This design was run with modified .lib files in place of the original ASAP7 PDK's. Gate delays, capacitances and power were changed (see the excerpt below), so these are not the results of the original ASAP7. The PDK's .lef, .gds and wire RC files are unchanged.

==> src/rtl/sf_pkt_arbiter.sv <==
// Round-robin packet arbiter feeding a store-and-forward FIFO.
// Grant is held for a whole header/body/last packet; counts packets and CRC errors.
module sf_pkt_arbiter #(
    parameter int NUM_REQ    = 4,
    parameter int DATA_WIDTH = 32
) (
    input  logic                          clk,
    input  logic                          rst_n,
    input  logic [NUM_REQ-1:0]            req_valid_i,
    input  logic [NUM_REQ*DATA_WIDTH-1:0] req_data_i,
    output logic [NUM_REQ-1:0]            req_ready_o,
    input  logic                          fifo_full_i,
    output logic                          fifo_wren_o,
    output logic [DATA_WIDTH-1:0]         fifo_wdata_o,
    output logic [NUM_REQ-1:0]            grant_o,
    output logic                          pkt_done_o,
    output logic [15:0]                   pkt_cnt_o,
    output logic [15:0]                   err_cnt_o
);
    localparam int IDX_W = (NUM_REQ > 1) ? $clog2(NUM_REQ) : 1;

    typedef enum logic {ARB, XFER} state_t;
    state_t state_q, state_d;

    logic [IDX_W-1:0]      gidx_q, last_q, sel_idx;
    logic [NUM_REQ-1:0]    grant_q, sel_onehot;
    logic                  sel_found;
    logic [3:0]            len_q;
    logic [4:0]            cnt_q;
    logic                  hdr_q;
    logic                  pkt_done_q;
    logic [15:0]           pkt_cnt_q, err_cnt_q;
    logic                  xfer, last_word;
    logic [DATA_WIDTH-1:0] cur_word;
    logic [DATA_WIDTH-1:0] words [NUM_REQ];

    for (genvar n = 0; n < NUM_REQ; n++) begin : g_unpack
        assign words[n] = req_data_i[n*DATA_WIDTH +: DATA_WIDTH];
    end

    // Round-robin search starting one past the previous owner.
    always_comb begin
        logic [IDX_W:0] idx;
        sel_found  = 1'b0;
        sel_idx    = '0;
        sel_onehot = '0;
        idx        = '0;
        for (int i = 1; i <= NUM_REQ; i++) begin
            idx = {1'b0, last_q} + (IDX_W+1)'(i);
            if (idx >= (IDX_W+1)'(NUM_REQ)) idx = idx - (IDX_W+1)'(NUM_REQ);
            if (!sel_found && req_valid_i[idx[IDX_W-1:0]]) begin
                sel_found = 1'b1;
                sel_idx   = idx[IDX_W-1:0];
            end
        end
        sel_onehot[sel_idx] = 1'b1;
    end

    // cnt_q is cleared on the header and counts words after it, so the
    // packet word index is cnt_q+1 once the header is in; last is index L+1.
    always_comb begin
        cur_word     = words[gidx_q];
        xfer         = (state_q == XFER) && req_valid_i[gidx_q] && !fifo_full_i;
        last_word    = xfer && hdr_q && (cnt_q == {1'b0, len_q});
        fifo_wren_o  = xfer;
        req_ready_o  = xfer ? grant_q : '0;
        fifo_wdata_o = (state_q == XFER) ? cur_word : '0;
    end

    always_comb begin
        state_d = state_q;
        case (state_q)
            ARB:     if (sel_found) state_d = XFER;
            XFER:    if (last_word) state_d = ARB;
            default: state_d = ARB;
        endcase
    end

    always_ff @(posedge clk or negedge rst_n) begin
        if (!rst_n) state_q <= ARB;
        else        state_q <= state_d;
    end

    always_ff @(posedge clk or negedge rst_n) begin
        if (!rst_n) begin
            grant_q    <= '0;
            gidx_q     <= '0;
            last_q     <= IDX_W'(NUM_REQ-1);
            len_q      <= '0;
            cnt_q      <= '0;
            hdr_q      <= 1'b0;
            pkt_done_q <= 1'b0;
            pkt_cnt_q  <= '0;
            err_cnt_q  <= '0;
        end else begin
            pkt_done_q <= last_word;
            if (state_q == ARB && sel_found) begin
                grant_q <= sel_onehot;
                gidx_q  <= sel_idx;
                hdr_q   <= 1'b0;
                cnt_q   <= '0;
            end
            if (xfer) begin
                if (!hdr_q) begin
                    hdr_q <= 1'b1;
                    len_q <= cur_word[31:28];
                    cnt_q <= '0;
                end else begin
                    cnt_q <= cnt_q + 5'd1;
                end
            end
            if (last_word) begin
                grant_q <= '0;
                last_q  <= gidx_q;
                hdr_q   <= 1'b0;
                cnt_q   <= '0;
                if (pkt_cnt_q != 16'hFFFF) pkt_cnt_q <= pkt_cnt_q + 16'd1;
                if (cur_word[31:24] != 8'h00 && err_cnt_q != 16'hFFFF)
                    err_cnt_q <= err_cnt_q + 16'd1;
            end
        end
    end

    assign grant_o    = grant_q;
    assign pkt_done_o = pkt_done_q;
    assign pkt_cnt_o  = pkt_cnt_q;
    assign err_cnt_o  = err_cnt_q;
endmodule

==> config.mk <==
export PLATFORM = asap7
export DESIGN_NAME = sf_pkt_arbiter
export DESIGN_NICKNAME = d
export VERILOG_FILES = /design/src/rtl/sf_pkt_arbiter.sv
export SDC_FILE = /design/constraint.sdc
export NUM_CORES = 1
export LEC_CHECK = 0
export ABC_AREA = 1
export ABC_CLOCK_PERIOD_IN_PS = 330
export BC_NLDM_LIB_FILES = /design/modified/asap7sc7p5t_AO_RVT_FF_nldm_211120.lib /design/modified/asap7sc7p5t_INVBUF_RVT_FF_nldm_220122.lib /design/modified/asap7sc7p5t_OA_RVT_FF_nldm_211120.lib /design/modified/asap7sc7p5t_SIMPLE_RVT_FF_nldm_211120.lib /design/modified/asap7sc7p5t_SEQ_RVT_FF_nldm_220123.lib
export BUFFER_PORTS_ARGS = -buffer_cell BUFx3_ASAP7_75t_R
export CORE_MARGIN = 0.5
export CORE_UTILIZATION = 52
export CORNER = BC
export DETAILED_ROUTE_END_ITERATION = 10
export PLACE_DENSITY = 0.83
export RECOVER_POWER = 25
export SETUP_SLACK_MARGIN = 40.0
export SYNTH_ARGS = -nofsm -noshare
export SYNTH_HDL_FRONTEND = slang
export SYNTH_SLANG_ARGS = --single-unit
==> constraint.sdc <==
# times in ps, capacitances in fF
create_clock -name clk -period 330 [get_ports clk]
set_input_delay 82.5 -clock clk [delete_from_list [all_inputs] [get_ports clk]]
set_output_delay 82.5 -clock clk [all_outputs]
set_load 10 [all_outputs]
==> asap7_excerpts/config.mk <==
# From asap7/config.mk (excerpt)
# The design's config.mk overrides what is set with ?=.
export DONT_USE_CELLS          = *x1p*_ASAP7* *xp*_ASAP7*
export DONT_USE_CELLS          += SDF* ICG*
export PLACE_DENSITY ?= 0.60
export MIN_ROUTING_LAYER       ?= M2
export MIN_CLK_ROUTING_LAYER   ?= M4
export MAX_ROUTING_LAYER       ?= M7
==> asap7_excerpts/tech.lef <==
# From asap7/lef/asap7_tech_1x_201209.lef (excerpt)
LAYER M2
  TYPE ROUTING ;
  DIRECTION HORIZONTAL ;
  WIDTH 0.018 ;
  PITCH 0.045 0.036 ;
END M2
LAYER M3
  TYPE ROUTING ;
  DIRECTION VERTICAL ;
  PITCH 0.036 ;
  WIDTH 0.018 ;
END M3
LAYER M4
  TYPE ROUTING ;
  DIRECTION HORIZONTAL ;
  PITCH 0.048 ;
  WIDTH 0.024 ;
END M4
LAYER M5
  TYPE ROUTING ;
  DIRECTION VERTICAL ;
  PITCH 0.048 ;
  WIDTH 0.024 ;
END M5
LAYER M6
  TYPE ROUTING ;
  DIRECTION HORIZONTAL ;
  PITCH 0.064 ;
  WIDTH 0.032 ;
END M6
LAYER M7
  TYPE ROUTING ;
  DIRECTION VERTICAL ;
  PITCH 0.064 ;
  WIDTH 0.032 ;
  TYPE ROUTING ;
  DIRECTION VERTICAL ;
END M7
# From asap7/lef/asap7sc7p5t_28_R_1x_220121a.lef (excerpt)
SITE asap7sc7p5t
  CLASS CORE ;
  SIZE 0.054 BY 0.270 ;
END asap7sc7p5t
==> asap7_excerpts/setRC.tcl <==
# From asap7/setRC.tcl (excerpt)
# Resistance in kohm and capacitance in fF, per um of wire. Final timing uses extracted values instead.
set_layer_rc -layer M2 -resistance 4.62311E-02 -capacitance 1.84542E-01
set_layer_rc -layer M3 -resistance 3.63251E-02 -capacitance 1.53955E-01
set_layer_rc -layer M4 -resistance 2.03083E-02 -capacitance 1.89434E-01
set_layer_rc -layer M5 -resistance 1.93005E-02 -capacitance 1.71593E-01
set_layer_rc -layer M6 -resistance 1.18619E-02 -capacitance 1.76146E-01
set_layer_rc -layer M7 -resistance 1.25311E-02 -capacitance 1.47030E-01
set_wire_rc -signal -resistance 3.23151E-02 -capacitance 1.73323E-01
set_wire_rc -clock -resistance 5.13971E-02 -capacitance 1.44549E-01
==> asap7_excerpts/modified/cells.lib <==
/* modified .lib (not the original values) */
/* Excerpt of the modified library that the flow read. Cells: for some kinds of gate, the type with
   the most total area after synthesis (run 1). It also covers part of the worst setup path after
   synthesis (run 1). Delay tables are given for some arcs of that path, cut to the rows and columns
   near its slews and loads. Of an arc's conditions, only those that set its delay on the path are
   kept. The other tables are samples, cut to their first index points. All files have the units and
   conditions of the first. Everything else is left out. */
/* /design/modified/asap7sc7p5t_AO_RVT_FF_nldm_211120.lib (modified) */
library (asap7sc7p5t_AO_RVT_FF_nldm_211120) {
  delay_model : table_lookup;
  capacitive_load_unit (1,ff);
  leakage_power_unit : "1pW";
  time_unit : "1ps";
  voltage_unit : "1V";
  nom_voltage : 0.77;
  lu_table_template (delay_template_7x7_x1) {
    variable_1 : input_net_transition;
    variable_2 : total_output_net_capacitance;
  }
  cell (AO21x1_ASAP7_75t_R) {
    area : 0.08748;
    leakage_power () {
      value : 49.2091;
    }
    pin (Y) {
      direction : output;
      function : "(A1 * A2) + (B)";
      timing () {
        related_pin : "A1";
        timing_sense : positive_unate;
        timing_type : combinational;
        cell_rise (delay_template_7x7_x1) {
          index_1 ("5, 10, 20");
          index_2 ("0.72, 1.44");
          values ( \
            "11.6902, 13.8468", \
            "12.5226, 14.6827", \
            "13.9008, 16.1004" \
          );
        }
      }
    }
    pin (A1) {
      direction : input;
      capacitance : 0.74401;
    }
    pin (A2) {
      direction : input;
      capacitance : 0.761008;
    }
    pin (B) {
      direction : input;
      capacitance : 0.761356;
    }
  }
}
/* /design/modified/asap7sc7p5t_INVBUF_RVT_FF_nldm_220122.lib (modified) */
library (asap7sc7p5t_INVBUF_RVT_FF_nldm_211120) {
  lu_table_template (delay_template_7x7_x1) {
    variable_1 : input_net_transition;
    variable_2 : total_output_net_capacitance;
  }
  cell (BUFx2_ASAP7_75t_R) {
    area : 0.0729;
    leakage_power () {
      value : 94.8067;
    }
    pin (Y) {
      direction : output;
      function : "A";
      timing () {
        related_pin : "A";
        timing_sense : positive_unate;
        timing_type : combinational;
        cell_rise (delay_template_7x7_x1) {
          index_1 ("10, 20, 40");
          index_2 ("1.44, 2.88, 5.76, 11.52, 23.04");
          values ( \
            "19.4062, 22.5206, 28.0604, 38.5345, 59.123", \
            "23.0954, 26.1903, 31.7161, 42.1887, 62.7917", \
            "28.1039, 31.2984, 36.8424, 47.415, 68.027" \
          );
        }
      }
    }
    pin (A) {
      direction : input;
      capacitance : 0.715532;
    }
  }
  cell (BUFx6f_ASAP7_75t_R) {
    area : 0.1458;
    pin (Y) {
      direction : output;
      function : "A";
      timing () {
        related_pin : "A";
        timing_sense : positive_unate;
        timing_type : combinational;
        cell_rise (delay_template_7x7_x1) {
          index_1 ("10, 20");
          index_2 ("5.76, 11.52");
          values ( \
            "19.5012, 23.4324", \
            "22.9501, 26.8983" \
          );
        }
      }
    }
    pin (A) {
      direction : input;
      capacitance : 1.65312;
    }
  }
  cell (INVx1_ASAP7_75t_R) {
    area : 0.04374;
    leakage_power () {
      value : 18.5912;
    }
    pin (Y) {
      direction : output;
      function : "!A";
      timing () {
        related_pin : "A";
        timing_sense : negative_unate;
        timing_type : combinational;
        cell_rise (delay_template_7x7_x1) {
          index_1 ("5, 10, 20");
          index_2 ("0.72, 1.44");
          values ( \
            "6.641, 9.16615", \
            "8.53086, 11.3164", \
            "11.2054, 14.9054" \
          );
        }
      }
    }
    pin (A) {
      direction : input;
      capacitance : 0.670042;
    }
  }
}
/* /design/modified/asap7sc7p5t_OA_RVT_FF_nldm_211120.lib (modified) */
library (asap7sc7p5t_OA_RVT_FF_nldm_211120) {
  lu_table_template (delay_template_7x7_x1) {
    variable_1 : input_net_transition;
    variable_2 : total_output_net_capacitance;
  }
  power_lut_template (power_template_7x7_x1) {
    variable_1 : input_transition_time;
    variable_2 : total_output_net_capacitance;
  }
  cell (OA21x2_ASAP7_75t_R) {
    area : 0.10206;
    leakage_power () {
      value : 81.6912;
    }
    pin (Y) {
      direction : output;
      function : "(A1 * B) + (A2 * B)";
      timing () {
        related_pin : "B";
        timing_sense : positive_unate;
        timing_type : combinational;
        when : "(A1 * !A2)";
        cell_rise (delay_template_7x7_x1) {
          index_1 ("5, 10, 20");
          index_2 ("1.44, 2.88");
          values ( \
            "13.3009, 15.3926", \
            "14.0537, 16.1442", \
            "15.5239, 17.6114" \
          );
        }
      }
      internal_power () {
        related_pin : "B";
        when : "(!A1 * A2)";
        rise_power (power_template_7x7_x1) {
          index_1 ("5, 10");
          index_2 ("1.44, 2.88, 5.76");
          values ( \
            "0.225522, 0.235959, 0.247589", \
            "0.219394, 0.229138, 0.241386" \
          );
        }
      }
    }
    pin (A1) {
      direction : input;
      capacitance : 0.51942;
    }
    pin (A2) {
      direction : input;
      capacitance : 0.544732;
    }
    pin (B) {
      direction : input;
      capacitance : 0.53451;
    }
  }
}
/* /design/modified/asap7sc7p5t_SIMPLE_RVT_FF_nldm_211120.lib (modified) */
library (asap7sc7p5t_SIMPLE_RVT_FF_nldm_250407) {
  lu_table_template (delay_template_7x7) {
    variable_1 : input_net_transition;
    variable_2 : total_output_net_capacitance;
  }
  power_lut_template (power_template_7x7) {
    variable_1 : input_transition_time;
    variable_2 : total_output_net_capacitance;
  }
  cell (AND2x2_ASAP7_75t_R) {
    area : 0.08748;
    cell_leakage_power : 63.0588;
    leakage_power () {
      value : 63.0588;
    }
    pin (Y) {
      direction : output;
      function : "(A * B)";
      timing () {
        related_pin : "A";
        timing_sense : positive_unate;
        timing_type : combinational;
        cell_rise (delay_template_7x7) {
          index_1 ("5, 10, 20");
          index_2 ("1.44, 2.88, 5.76");
          values ( \
            "20.0839, 23.5229, 29.4551", \
            "21.4245, 24.8602, 30.7846", \
            "23.8169, 27.2708, 33.2128" \
          );
        }
      }
    }
    pin (A) {
      direction : input;
      capacitance : 0.475043;
    }
    pin (B) {
      direction : input;
      capacitance : 0.484689;
    }
  }
  cell (NAND2x1_ASAP7_75t_R) {
    area : 0.08748;
    cell_leakage_power : 72.2926;
    leakage_power () {
      value : 72.2926;
    }
    pin (Y) {
      direction : output;
      function : "(!A) + (!B)";
      timing () {
        related_pin : "A";
        timing_sense : negative_unate;
        timing_type : combinational;
        cell_rise (delay_template_7x7) {
          index_1 ("5, 10");
          index_2 ("0.72, 1.44");
          values ( \
            "5.66111, 7.12276", \
            "6.85761, 8.32799" \
          );
        }
      }
      internal_power () {
        related_pin : "B";
        rise_power (power_template_7x7) {
          index_1 ("5, 10, 20");
          index_2 ("0.72, 1.44, 2.88");
          values ( \
            "0.194244, 0.212372, 0.228958", \
            "0.177162, 0.19289, 0.211183", \
            "0.171123, 0.180532, 0.193154" \
          );
        }
      }
    }
    pin (A) {
      direction : input;
      capacitance : 0.927923;
    }
    pin (B) {
      direction : input;
      capacitance : 0.929273;
    }
  }
  cell (NOR2x1_ASAP7_75t_R) {
    area : 0.08748;
    cell_leakage_power : 37.157;
    leakage_power () {
      value : 37.157;
    }
    pin (Y) {
      direction : output;
      function : "(!A * !B)";
      timing () {
        related_pin : "A";
        timing_sense : negative_unate;
        timing_type : combinational;
        cell_rise (delay_template_7x7) {
          index_1 ("5, 10, 20");
          index_2 ("0.72, 1.44");
          values ( \
            "5.07968, 6.49394", \
            "5.9921, 7.4515", \
            "7.16759, 8.9076" \
          );
        }
      }
    }
    pin (A) {
      direction : input;
      capacitance : 1.01318;
    }
    pin (B) {
      direction : input;
      capacitance : 1.0269;
    }
  }
  cell (OR3x1_ASAP7_75t_R) {
    area : 0.08748;
    cell_leakage_power : 37.8595;
    leakage_power () {
      value : 37.8595;
    }
    pin (Y) {
      direction : output;
      function : "(A) + (B) + (C)";
      timing () {
        related_pin : "A";
        timing_sense : positive_unate;
        timing_type : combinational;
        cell_rise (delay_template_7x7) {
          index_1 ("5, 10");
          index_2 ("0.72, 1.44, 2.88");
          values ( \
            "11.0839, 13.3934, 17.722", \
            "12.6453, 14.9577, 19.2947" \
          );
        }
      }
    }
    pin (A) {
      direction : input;
      capacitance : 0.53603;
    }
    pin (B) {
      direction : input;
      capacitance : 0.502813;
    }
    pin (C) {
      direction : input;
      capacitance : 0.52994;
    }
  }
  cell (TIEHIx1_ASAP7_75t_R) {
    area : 0.04374;
    cell_leakage_power : 0.821604;
    leakage_power () {
      value : 0.821604;
    }
    pin (H) {
      direction : output;
      function : "1";
    }
  }
  cell (XOR2x2_ASAP7_75t_R) {
    area : 0.16038;
    cell_leakage_power : 168.76;
    leakage_power () {
      value : 168.76;
    }
    pin (Y) {
      direction : output;
      function : "(A * !B) + (!A * B)";
      timing () {
        related_pin : "A";
        timing_sense : non_unate;
        timing_type : combinational;
        cell_rise (delay_template_7x7) {
          index_1 ("5, 10, 20");
          index_2 ("1.44, 2.88");
          values ( \
            "20.4197, 22.705", \
            "21.7168, 24.0057", \
            "23.9726, 26.2635" \
          );
        }
      }
    }
    pin (A) {
      direction : input;
      capacitance : 0.896243;
    }
    pin (B) {
      direction : input;
      capacitance : 0.973566;
    }
  }
}
/* /design/modified/asap7sc7p5t_SEQ_RVT_FF_nldm_220123.lib (modified) */
library (asap7sc7p5t_SEQ_RVT_FF_nldm_220123) {
  lu_table_template (delay_template_7x7) {
    variable_1 : input_net_transition;
    variable_2 : total_output_net_capacitance;
  }
  power_lut_template (passive_power_template_7x1) {
    variable_1 : input_transition_time;
  }
  cell (DFFASRHQNx1_ASAP7_75t_R) {
    area : 0.37908;
    leakage_power () {
      value : 158.257;
    }
    pin (QN) {
      direction : output;
      function : "IQN";
      timing () {
        related_pin : "CLK";
        timing_sense : non_unate;
        timing_type : rising_edge;
        cell_rise (delay_template_7x7) {
          index_1 ("5, 10, 20");
          index_2 ("0.72, 1.44, 2.88, 5.76");
          values ( \
            "33.6189, 36.833, 42.1379, 50.9449", \
            "34.9977, 38.2209, 43.5284, 52.3336", \
            "37.4618, 40.6854, 45.9924, 54.8003" \
          );
        }
      }
    }
    pin (CLK) {
      direction : input;
      capacitance : 0.447805;
      internal_power () {
        when : "(!D * !RESETN * !SETN * !QN)";
        rise_power (passive_power_template_7x1) {
          index_1 ("5, 10, 20");
          values ( \
            "0.26091, 0.257135, 0.253478" \
          );
        }
      }
    }
    pin (D) {
      direction : input;
      capacitance : 0.554852;
    }
    pin (RESETN) {
      direction : input;
      capacitance : 0.714589;
    }
    pin (SETN) {
      direction : input;
      capacitance : 1.03637;
    }
    ff (IQN,IQNN) {
      clear : "!SETN";
      clocked_on : "CLK";
      next_state : "!D";
      preset : "!RESETN";
    }
  }
}
Results with the modified .lib:
* The excerpt's cells in the synthesized netlist (run 1)
** Instances and area
- DFFASRHQNx1 :: count 52, area of all instances 19.712 µm²
- OA21x2 :: count 128, area of all instances 13.064 µm²
- NAND2x1 :: count 124, area of all instances 10.848 µm²
- NOR2x1 :: count 60, area of all instances 5.249 µm²
- XOR2x2 :: count 28, area of all instances 4.491 µm²
- INVx1 :: count 60, area of all instances 2.624 µm²
- BUFx2 :: count 21, area of all instances 1.531 µm²
- AO21x1 :: count 12, area of all instances 1.050 µm²
- AND2x2 :: count 9, area of all instances 0.787 µm²
- BUFx6f :: count 3, area of all instances 0.437 µm²
- OR3x1 :: count 1, area of all instances 0.087 µm²
- TIEHIx1 :: count 1, area of all instances 0.044 µm²
- types not in the excerpt (15) :: count 94, area of all instances 11.883 µm²
- all cells :: count 593, area of all instances 71.806 µm²

* Worst setup path after synthesis (run 1), arc by arc
OpenSTA, ideal clock, no wires.
** Start of the path
- Kind :: register -> output
- Launch clock arrival :: 0.0 ps
** Arc by arc
- DFFASRHQNx1 :: pins CLK -> QN, edge in and out rise -> rise, input transition 0.0 ps, fanout 1, load capacitance 1.65 fF, cell delay 36.2 ps
- BUFx6f :: pins A -> Y, edge in and out rise -> rise, input transition 18.0 ps, fanout 7, load capacitance 7.56 fF, cell delay 23.5 ps
- BUFx2 :: pins A -> Y, edge in and out rise -> rise, input transition 15.1 ps, fanout 10, load capacitance 8.92 fF, cell delay 35.7 ps
- BUFx2 :: pins A -> Y, edge in and out rise -> rise, input transition 39.6 ps, fanout 10, load capacitance 5.33 fF, cell delay 35.9 ps
- BUFx2 :: pins A -> Y, edge in and out rise -> rise, input transition 26.3 ps, fanout 10, load capacitance 5.13 fF, cell delay 32.1 ps
- OA21x2 :: pins A1 -> Y, edge in and out rise -> rise, input transition 25.0 ps, fanout 1, load capacitance 0.53 fF, cell delay 16.0 ps
- OA21x2 :: pins B -> Y, edge in and out rise -> rise, input transition 5.3 ps, fanout 1, load capacitance 0.51 fF, cell delay 12.0 ps
- OA21x2 :: pins A1 -> Y, edge in and out rise -> rise, input transition 5.2 ps, fanout 1, load capacitance 10.00 fF, cell delay 23.5 ps
** At the end point
- Arrival time :: 214.9 ps
- Required time :: 247.5 ps
- Path slack :: 32.6 ps

Results with the modified .lib:
==> flow_metrics.env, run 1 <==
export IMPL_fp_row_count=43
export IMPL_cellLeakagePower_nw=55.36
export IMPL_ioPinCount=209
export IMPL_crit_path_end_kind="output port"
export IMPL_chipHeight_um=12.75
export IMPL_synth_distinct_cells=27
export IMPL_nets=999
export IMPL_finalWirelength_mm=1.717
export IMPL_cp_slowest_cell="DFFASRHQNx1"
export IMPL_initial_core_util_pct=53.03
export IMPL_setup_viol=29
export IMPL_netlist_area_um2=71.81
export IMPL_status="finished with violations"
export IMPL_globalRouteTotalUtil_pct=12.98
export IMPL_htree_levels=2
export IMPL_grt_pass1_wl_mm=2.753
export IMPL_worstHoldPathCells=1
export IMPL_yosysWarningCount=1
export IMPL_dp_cells=916
export IMPL_avgRoutedWirePerCell_um=1.805
export IMPL_drv_slew=0
export IMPL_peakVddDrop_v=0.01079
export IMPL_synth_seq_cells=52
export IMPL_design_core_area_um2=135.4
export IMPL_holdWs_ps=32.77
export IMPL_worstHoldPathType="reg2reg"
export IMPL_holdBufCountCts=0
export IMPL_cp_common_cell="OA21x2"
export IMPL_synth_area_leaders="DFFASRHQNx1 27%, OA21x2 18%, NAND2x1 15%, NOR2x1 7.3%, OAI21x1 7.0%"
export IMPL_dp_hpwl_mm=1.304
export IMPL_max_cap_violations=0
export IMPL_rr_worst_depth=13
export IMPL_hold_viol=0
export IMPL_initialDrtViolationCount=89
export IMPL_grt_pass1_vias=6043
export IMPL_layout_setup_ws_ps=-4.865
export IMPL_cp_arrival_ps=252
export IMPL_path_class="reg2out"
export IMPL_n_antenna_cell=0
export IMPL_cts_sinks=52
export IMPL_die_area_um2=162.6
export IMPL_clkTransAtPathRegs_ps=29
export IMPL_seq_area_frac_synth_pct=27.45
export IMPL_route_vias_total=6142
export IMPL_detail_route_antenna_nets=0
export IMPL_die_width_um=12.75
export IMPL_drive_above_1_share_pct=50.06
export IMPL_r2r_slack_ps=48
export IMPL_fmax_mhz=2986
export IMPL_fin_util_pct=72.85
export IMPL_area_growth_pct=37.38
export IMPL_tritoncts="done"
export IMPL_tightest_slew_ps=230.4
export IMPL_slew_headroom_pct=28.00
export IMPL_fin_cells=951
export IMPL_max_stage_delay_ps=47
export IMPL_finalCritPeriodShare_pct=101.5
export IMPL_fin_crit_ps=334.9
export IMPL_power_density_mw_per_mm2=22550
export IMPL_gr_total_overflow=0
export IMPL_synthArstFlopShare_pct=100.0
export IMPL_p_total_mw=2.224
export IMPL_netlist_instances=593
export IMPL_grt_max_degree=53
export IMPL_critPathMaxFanout=34
export IMPL_skew_ps=4.380
export IMPL_root_buffer="BUFx4"
export IMPL_cp_required_ps=248
export IMPL_cts_made_buffers=5
export IMPL_path_cells="BUFx6f, BUFx6f, OA21x2, OA21x2, OA21x2, BUFx3"
export IMPL_nFillCells=720
export IMPL_gp_congestion=0.5908
export IMPL_io_buffers=208
export IMPL_synth_most_common_cell="OA21x2"
export IMPL_clk_latency_ps=62
export IMPL_startpoint_type="flip-flop"
export IMPL_clock_path_buffers=2
export IMPL_syn_avg_cell_area_um2=0.1211
export IMPL_synth_top_area_cell="DFFASRHQNx1"
export IMPL_via_per_inst=6.458
export IMPL_yosys_area_top_type_share_pct=27.45
export IMPL_failed_checks="setup timing"
export IMPL_finalSetupTns_ps=-96.57
export IMPL_synth_commonest_cells="128 x OA21x2, 124 x NAND2x1, 60 x INVx1, 60 x NOR2x1, 52 x DFFASRHQNx1"
export IMPL_ys_flop_type="DFFASRHQNx1"
export IMPL_drc=0
export IMPL_dr_pass1_iters=4
export IMPL_grt_setup_unrepaired="yes"
sequential cells by signal, indices dropped and copies added, names as in the netlist:
name        flops
hdr_q           1
cnt_q           5
last_q          2
err_cnt_o      16
grant_o         4
pkt_done_o      1
state_q         1
pkt_cnt_o      16
gidx_q          2
len_q           4
worst max-delay path, delay by kind of cell, from the launching register on:
family          cells  cell delay (ps)
buf+inv             3               90
flops               1               47
compound gates      3               44
cells in the final DEF, fill, tap and decap left out, types with 11 or more instances in the layout:
| master | count |
|---|---|
| DFFASRHQNx1 | 52 |
| INVx1 | 59 |
| XOR2x2 | 28 |
| NAND2x1 | 124 |
| TIEHIx1 | 52 |
| NOR2x1 | 58 |
| BUFx3 | 204 |
| NAND3x1 | 11 |
| AO21x1 | 12 |
| BUFx6f | 30 |
| AND2x4 | 11 |
| OA21x2 | 128 |
| OAI21x1 | 43 |
final timing paths:
| check | from | end |
|---|---|---|
| max in group asynchronous | rst_n | last_q[1] |
| min reg2reg | pkt_cnt_o[15] | pkt_cnt_o[15] |
| min in group asynchronous | rst_n | grant_o[3] |
| max reg2reg | gidx_q[0] | err_cnt_o[13] |
| min | pkt_cnt_o[15] | pkt_cnt_o[15] |
| max | gidx_q[0] | fifo_wdata_o[20] |
layout make-up:
type / instances / area [µm²] / share of cell area [%]
Timing Repair Buffer: 241 / 23.30 / 23.62
Tie cell: 52 / 2.274 / 2.306
Tap cell: 86 / 2.508 / 2.542
Multi-Input combinational cell: 444 / 46.82 / 47.46
Sequential cell: 52 / 19.71 / 19.98
Clock buffer: 6 / 0.6269 / 0.6355
Clock inverter: 2 / 0.1604 / 0.1626
Inverter: 65 / 3.062 / 3.104
Timing Repair inverter: 3 / 0.1895 / 0.1921
stage by stage:
| step | setup slack (ps) | cell area (µm²) |
|---|---|---|
| 2_1_floorplan | 42.72 | 74.08 |
| 3_3_place_gp | 37.86 | 92.90 |
| 3_5_place_dp | 35.03 | 92.90 |
| 4_1_cts | -2.312 | 98.07 |
| 5_1_grt | -12.14 | 98.65 |
| 6_report | -4.865 | 98.65 |
power by group:
part	switching, mW	total (mW)	internal (mW)
clock network	0.0747	0.105	0.0305
logic	1.13	1.89	0.758
registers	0.0531	0.233	0.180
metal layers:
metal	up-vias	wire (µm)	global-route usage, %
M7	-	0	0
M6	0	0	0
M5	0	83	3.887
M4	122	213	6.805
M3	408	874	27.62
M2	3219	545	25.08
M1	2393	-	-
repair_timing:
item | in CTS | in global routing
resized for setup | 70 | 8
setup endpoints to repair | 37 | 37
gates cloned | 7 | 1
setup buffers | 16 | 3
hold endpoints to repair | 0 | 0
logic make-up after synthesis:
group,share of synthesized area [%]
AOI/OAI and AO/OA,29.10
xor gates and xnor gates,6.477
buffers and inverters,8.020
DFF,27.45
other,0.06091
and+or+nand+nor,28.89
(Power assumes the default switching activity.)
==> inputs of run 2 (changes only) <==
--- a/config.mk
+++ b/config.mk
@@ -8,12 +8,12 @@
 export ABC_AREA = 1
 export ABC_CLOCK_PERIOD_IN_PS = 330
 export BC_NLDM_LIB_FILES = /design/modified/asap7sc7p5t_AO_RVT_FF_nldm_211120.lib /design/modified/asap7sc7p5t_INVBUF_RVT_FF_nldm_220122.lib /design/modified/asap7sc7p5t_OA_RVT_FF_nldm_211120.lib /design/modified/asap7sc7p5t_SIMPLE_RVT_FF_nldm_211120.lib /design/modified/asap7sc7p5t_SEQ_RVT_FF_nldm_220123.lib
-export BUFFER_PORTS_ARGS = -buffer_cell BUFx3_ASAP7_75t_R
 export CORE_MARGIN = 0.5
-export CORE_UTILIZATION = 52
+export CORE_UTILIZATION = 64
 export CORNER = BC
 export DETAILED_ROUTE_END_ITERATION = 10
-export PLACE_DENSITY = 0.83
+export DONT_BUFFER_PORTS = 1
+export PLACE_DENSITY = 0.79
 export RECOVER_POWER = 25
 export SETUP_SLACK_MARGIN = 40.0
 export SYNTH_ARGS = -nofsm -noshare
==> constraint.sdc (replaced) <==
# times in ps, capacitances in fF
create_clock -name clk -period 330 [get_ports clk]
set_input_delay 82.5 -clock clk [delete_from_list [all_inputs] [get_ports clk]]
set_output_delay 82.5 -clock clk [all_outputs]
set_load 1 [all_outputs]
Results with the modified .lib:
==> run 2 against run 1 <==
Total power shrank 37%. Critical path depth shrank 1. Register-to-register slack gained 9 ps. Die area shrank 17%. Largest cell class unchanged. Global-route usage grew 0.39 points. First-iteration DRC count shrank 12%. Sequential cell count is the same. The run now ends clean. Setup slack gained 23 ps. Maximum frequency grew 7.4%. Clock power shrank 12%. Cell area shrank 22%. Clock skew grew 0.65 ps.
==> flow_metrics.env, run 2 (synthesis results as in run 1) <==
export IMPL_top_layer_used="M5"
export IMPL_dr_wl_m3_um=713
export IMPL_root_buffer="BUFx2"
export IMPL_cts_made_buffers=5
export IMPL_design_core_area_um2=110.9
export IMPL_multiInputGateArea_um2=46.52
export IMPL_wl_m2_um=460
export IMPL_setup_viol=0
export IMPL_critPathMaxFanout=45
export IMPL_peakVddDrop_v=0.007658
export IMPL_nets=781
export IMPL_htree_levels=2
export IMPL_slew_headroom_pct=47.64
export IMPL_startpoint_type="flip-flop"
export IMPL_cp_required_ps=248
export IMPL_p_total_mw=1.407
export IMPL_dp_hpwl_mm=1.118
export IMPL_clkTransAtPathRegs_ps=41
export IMPL_wl_m4_um=207
export IMPL_tightest_slew_ps=167.5
export IMPL_register_area_um2=19.71
export IMPL_grt_pass1_wl_mm=2.344
export IMPL_max_stage_delay_ps=50
export IMPL_status="finished, final reports clean"
export IMPL_finalCritPeriodShare_pct=94.45
export IMPL_clk_latency_ps=61
export IMPL_initial_core_util_pct=64.76
export IMPL_gr_total_overflow=0
export IMPL_avgRoutedWirePerCell_um=2.015
export IMPL_die_area_um2=134.4
export IMPL_layout_commonest_cell="OA21x2"
export IMPL_cellLeakagePower_nw=35.47
export IMPL_drive_above_1_share_pct=32.92
export IMPL_fin_crit_ps=311.7
export IMPL_cp_arrival_ps=229
export IMPL_detail_route_antenna_nets=0
export IMPL_max_cap_violations=0
export IMPL_grt_max_degree=46
export IMPL_gp_congestion=0.6027
export IMPL_tritoncts="done"
export IMPL_skew_ps=5.030
export IMPL_nFillCells=631
export IMPL_finalSetupTns_ps=0
export IMPL_cts_sinks=52
export IMPL_area_growth_pct=7.676
export IMPL_fmax_mhz=3208
export IMPL_power_density_mw_per_mm2=18200
export IMPL_die_width_um=11.59
export IMPL_route_vias_total=5103
export IMPL_n_antenna_cell=0
export IMPL_ioPinCount=209
export IMPL_grt_setup_unrepaired="yes"
export IMPL_finalWirelength_mm=1.461
export IMPL_cp_slowest_cell="DFFASRHQNx1"
export IMPL_via_per_inst=7.039
export IMPL_fp_row_count=39
export IMPL_path_cells="BUFx6f, INVx6, BUFx6f, OA21x2, OA21x2"
export IMPL_globalRouteTotalUtil_pct=13.37
export IMPL_io_buffers=0
export IMPL_chipHeight_um=11.59
export IMPL_initialDrtViolationCount=78
export IMPL_path_class="reg2out"
export IMPL_worstHoldPathType="in2async"
export IMPL_hold_viol=0
export IMPL_final_cell_mix="128 x OA21x2, 124 x NAND2x1, 60 x INVx1"
export IMPL_crit_path_end_kind="output port"
export IMPL_clock_path_buffers=2
export IMPL_dr_pass1_iters=3
export IMPL_drv_slew=0
export IMPL_grt_pass1_vias=5034
export IMPL_drc=0
==> run 2: changes by cell type in the layout (fill, tap and decap cells not counted), sizes merged <==
cell / before / now
BUF: 247 / 32
INV: 70 / 67
==> run 2: layout make-up <==
cell class              count  area share, %
inverters                  65          3.922
well taps                  78          2.942
clock buffers               6         0.6223
multi-input cells         444          60.17
clock inverters             2         0.1509
flip-flops and latches     52          25.50
repair buffers             26          3.753
tie cells                  52          2.942
==> run 2: metrics by stage <==
| stage | worst slack, ps | instances | util [%] | hold slack (ps) | instance area, µm² |
|---|---|---|---|---|---|
| 6_report | 18.30 | 725 | 69.73 | 19.93 | 77.32 |
| 3_5_place_dp | 57.28 | 698 | 66.94 | 32.91 | 74.23 |
| 2_1_floorplan | 43.74 | 644 | - | 30.85 | 74.04 |
| 5_1_grt | 10.56 | 725 | 69.73 | 16.57 | 77.32 |
| 4_1_cts | 21.46 | 722 | 69.45 | 1.072 | 77.01 |
| 3_3_place_gp | 61.17 | 698 | 66.94 | 31.82 | 74.23 |
==> run 2: repair_timing <==
item | CTS | global route
cloned | 4 | 0
setup buffers | 10 | 2
endpoints found under the hold margin | 41 | 9
hold buffers | 2 | 1
pin swaps | 4 | 6
resized for setup | 22 | 1
setup endpoints to repair | 36 | 37
==> run 2: critical path: cells and delay by family, from the launching register on <==
family,cells,cell delay (ps)
AO/OA/AOI/OAI,2,35
flip-flops,1,50
buffers and inverters,3,68
==> run 2: per-layer routing <==
| metal | vias to the layer above | global-route usage [%] |
|---|---|---|
| M2 | 2644 | 27.64 |
| M3 | 401 | 27.64 |
| M5 | 0 | 4.402 |
| M6 | 0 | 0 |
| M4 | 101 | 6.011 |
| M1 | 1957 | - |
| M7 | - | 0 |
==> run 2: path summary, 6_finish.rpt <==
kind	startpoint	to	slack (ps)	cells past startpoint
hold reg to reg	pkt_cnt_o[15]	pkt_cnt_o[15]	33	1
hold / removal	rst_n	last_q[0]	20	1
setup reg to reg	gidx_q[0]	err_cnt_o[13]	57	13
min in group clk	pkt_cnt_o[15]	pkt_cnt_o[15]	33	1
setup / recovery	gidx_q[0]	fifo_wdata_o[10]	18	5
max in group asynchronous	rst_n	len_q[0]	240	1
==> run 2: power breakdown <==
| group | total [mW] | internal (mW) | switching [mW] | leakage [nW] |
|---|---|---|---|---|
| clock | 0.0926 | 0.0190 | 0.0736 | 0.369 |
| sequential | 0.230 | 0.180 | 0.0498 | 4.63 |
| combinational | 1.08 | 0.550 | 0.534 | 30.5 |
==> inputs of run 3 (changes only) <==
--- a/config.mk
+++ b/config.mk
@@ -13,6 +13,7 @@
 export CORNER = BC
 export DETAILED_ROUTE_END_ITERATION = 10
 export DONT_BUFFER_PORTS = 1
+export HOLD_SLACK_MARGIN = 3.0
 export PLACE_DENSITY = 0.79
 export RECOVER_POWER = 25
 export SETUP_SLACK_MARGIN = 40.0
==> constraint.sdc (replaced) <==
# times in ps, capacitances in fF
create_clock -name clk -period 330 [get_ports clk]
set_input_delay 66 -clock clk [delete_from_list [all_inputs] [get_ports clk]]
set_output_delay 66 -clock clk [all_outputs]
set_load 1 [all_outputs]
Results with the modified .lib:
==> run 3 against run 2 <==
First-iteration DRC count up 7.7%. Combinational power up 6%. Clock skew up 2.0 ps. Sequential cell count unchanged. Routed wire length up 0.55%. Highest routed layer unchanged.
==> flow_metrics.env, run 3 (synthesis results as in run 1) <==
export IMPL_avgRoutedWirePerCell_um=2.001
export IMPL_cp_required_ps=264
export IMPL_via_per_inst=7.168
export IMPL_power_density_mw_per_mm2=18610
export IMPL_skew_ps=7.078
export IMPL_finalSetupTns_ps=0
export IMPL_finalCritPeriodShare_pct=90.86
export IMPL_critPathMaxFanout=5
export IMPL_tightest_slew_ps=207.9
export IMPL_design_core_area_um2=110.9
export IMPL_ioPinCount=209
export IMPL_path_class="reg2out"
export IMPL_path_delay_family="buffers and inverters"
export IMPL_initial_core_util_pct=64.76
export IMPL_cp_slowest_cell="DFFASRHQNx1"
export IMPL_status="finished, final reports clean"
export IMPL_die_width_um=11.59
export IMPL_fin_crit_ps=299.8
export IMPL_p_total_mw=1.468
export IMPL_hold_viol=0
export IMPL_peakVddDrop_v=0.008603
export IMPL_drive_above_1_share_pct=34.15
export IMPL_slew_headroom_pct=35.04
export IMPL_dp_hpwl_mm=1.119
export IMPL_clock_path_buffers=2
export IMPL_tritoncts="done"
export IMPL_cts_sinks=52
export IMPL_clkTransAtPathRegs_ps=47
export IMPL_finalInstanceArea_um2=78.89
export IMPL_drc=0
export IMPL_dr_pass1_iters=4
export IMPL_clk_latency_ps=63
export IMPL_crit_path_end_kind="output port"
export IMPL_startpoint_type="flip-flop"
export IMPL_worstHoldPathType="in2reg"
export IMPL_gr_total_overflow=0
export IMPL_layout_commonest_cell="OA21x2"
export IMPL_max_cap_violations=0
export IMPL_gp_congestion=0.6109
export IMPL_final_cell_mix="128 x OA21x2, 124 x NAND2x1, 60 x INVx1"
export IMPL_placed_area_um2=74.23
export IMPL_drv_slew=0
export IMPL_path_cells="BUFx3, BUFx3, AO21x1, NOR2x1, NOR2x2, INVx5, NOR2x1"
export IMPL_n_antenna_cell=0
export IMPL_route_vias_total=5261
export IMPL_grt_max_degree=53
export IMPL_root_buffer="BUFx2"
export IMPL_grt_pass1_wl_mm=2.383
export IMPL_setup_viol=0
export IMPL_chipHeight_um=11.59
export IMPL_max_stage_delay_ps=56
export IMPL_detail_route_antenna_nets=0
export IMPL_fmax_mhz=3335
export IMPL_cellLeakagePower_nw=37.15
export IMPL_nets=790
export IMPL_fin_util_pct=71.15
export IMPL_finalWirelength_mm=1.469
export IMPL_crit_buf_inv=3
export IMPL_area_growth_pct=9.869
export IMPL_grt_pass1_vias=5121
export IMPL_htree_levels=2
export IMPL_io_buffers=0
export IMPL_die_area_um2=134.4
export IMPL_initialDrtViolationCount=84
export IMPL_globalRouteTotalUtil_pct=13.43
export IMPL_fp_row_count=39
export IMPL_grt_setup_unrepaired="yes"
export IMPL_cp_arrival_ps=234
export IMPL_cts_made_buffers=5
-- run 3: cell count changes in the layout (fill, tap and decap cells not counted), sizes merged --
cell and change:
BUF +6, INV +3
-- run 3: timing repair --
| item | 4_1_cts | 5_1_grt |
|---|---|---|
| setup endpoints to repair | 36 | 39 |
| endpoints found under the hold margin | 52 | 0 |
| cloned | 6 | 0 |
| pin swaps | 10 | 6 |
| resized for setup | 37 | 5 |
| setup buffers | 19 | 2 |
| hold buffers | 1 | 0 |
-- run 3: cell type report --
type / count / area [µm²]
inverter: 65 / 3.062
tap: 78 / 2.274
timing repair buffer: 33 / 4.097
timing repair inverter: 2 / 0.1895
clock inverter: 3 / 0.2187
clock buffer: 5 / 0.3645
tie: 52 / 2.274
fill: 579 / 31.99
sequential: 52 / 19.71
multi-input combinational: 444 / 46.70
-- run 3: metrics by stage --
| stage | hold WS (ps) | instances | setup WS, ps |
|---|---|---|---|
| floorplan | 30.85 | 644 | 60.24 |
| global placement | 31.74 | 698 | 72.99 |
| detailed placement | 32.50 | 698 | 70.76 |
| CTS | 19.68 | 732 | 31.34 |
| global route | 28.29 | 734 | 21.66 |
| finish | 31.16 | 734 | 30.16 |
-- run 3: routing by layer --
layer,vias to the layer above,track usage [%],routed length [µm]
M4,99,5.449,193
M6,0,0,0
M7,-,0,0
M5,0,4.616,83
M2,2768,27.45,460
M1,1975,-,-
M3,419,28.30,732
-- run 3: final timing paths --
check,startpoint,to,slack [ps],depth (start not counted)
max,gidx_q[0],req_ready_o[0],30,7
min,req_valid_i[3],grant_o[3],31,7
max reg2reg,gidx_q[0],err_cnt_o[14],50,14
min reg2reg,pkt_cnt_o[15],pkt_cnt_o[15],33,1
max in group asynchronous,rst_n,last_q[0],204,1
min in group asynchronous,rst_n,err_cnt_o[2],45,1
-- run 3: worst min-delay path, stage by stage --
cell and delay [ps]:
NAND2x1 3, OAI21x1 4, NAND2x1 5, OAI21x1 6, NOR3x1 9, OAI21x1 9
OAI21x1 5
-- run 3: power by group --
group          switching [mW]  leakage [nW]  internal [mW]
clock                  0.0774         0.321         0.0167
combinational           0.558          32.2          0.582
sequential             0.0535          4.63          0.180
total                   0.689          37.2          0.779
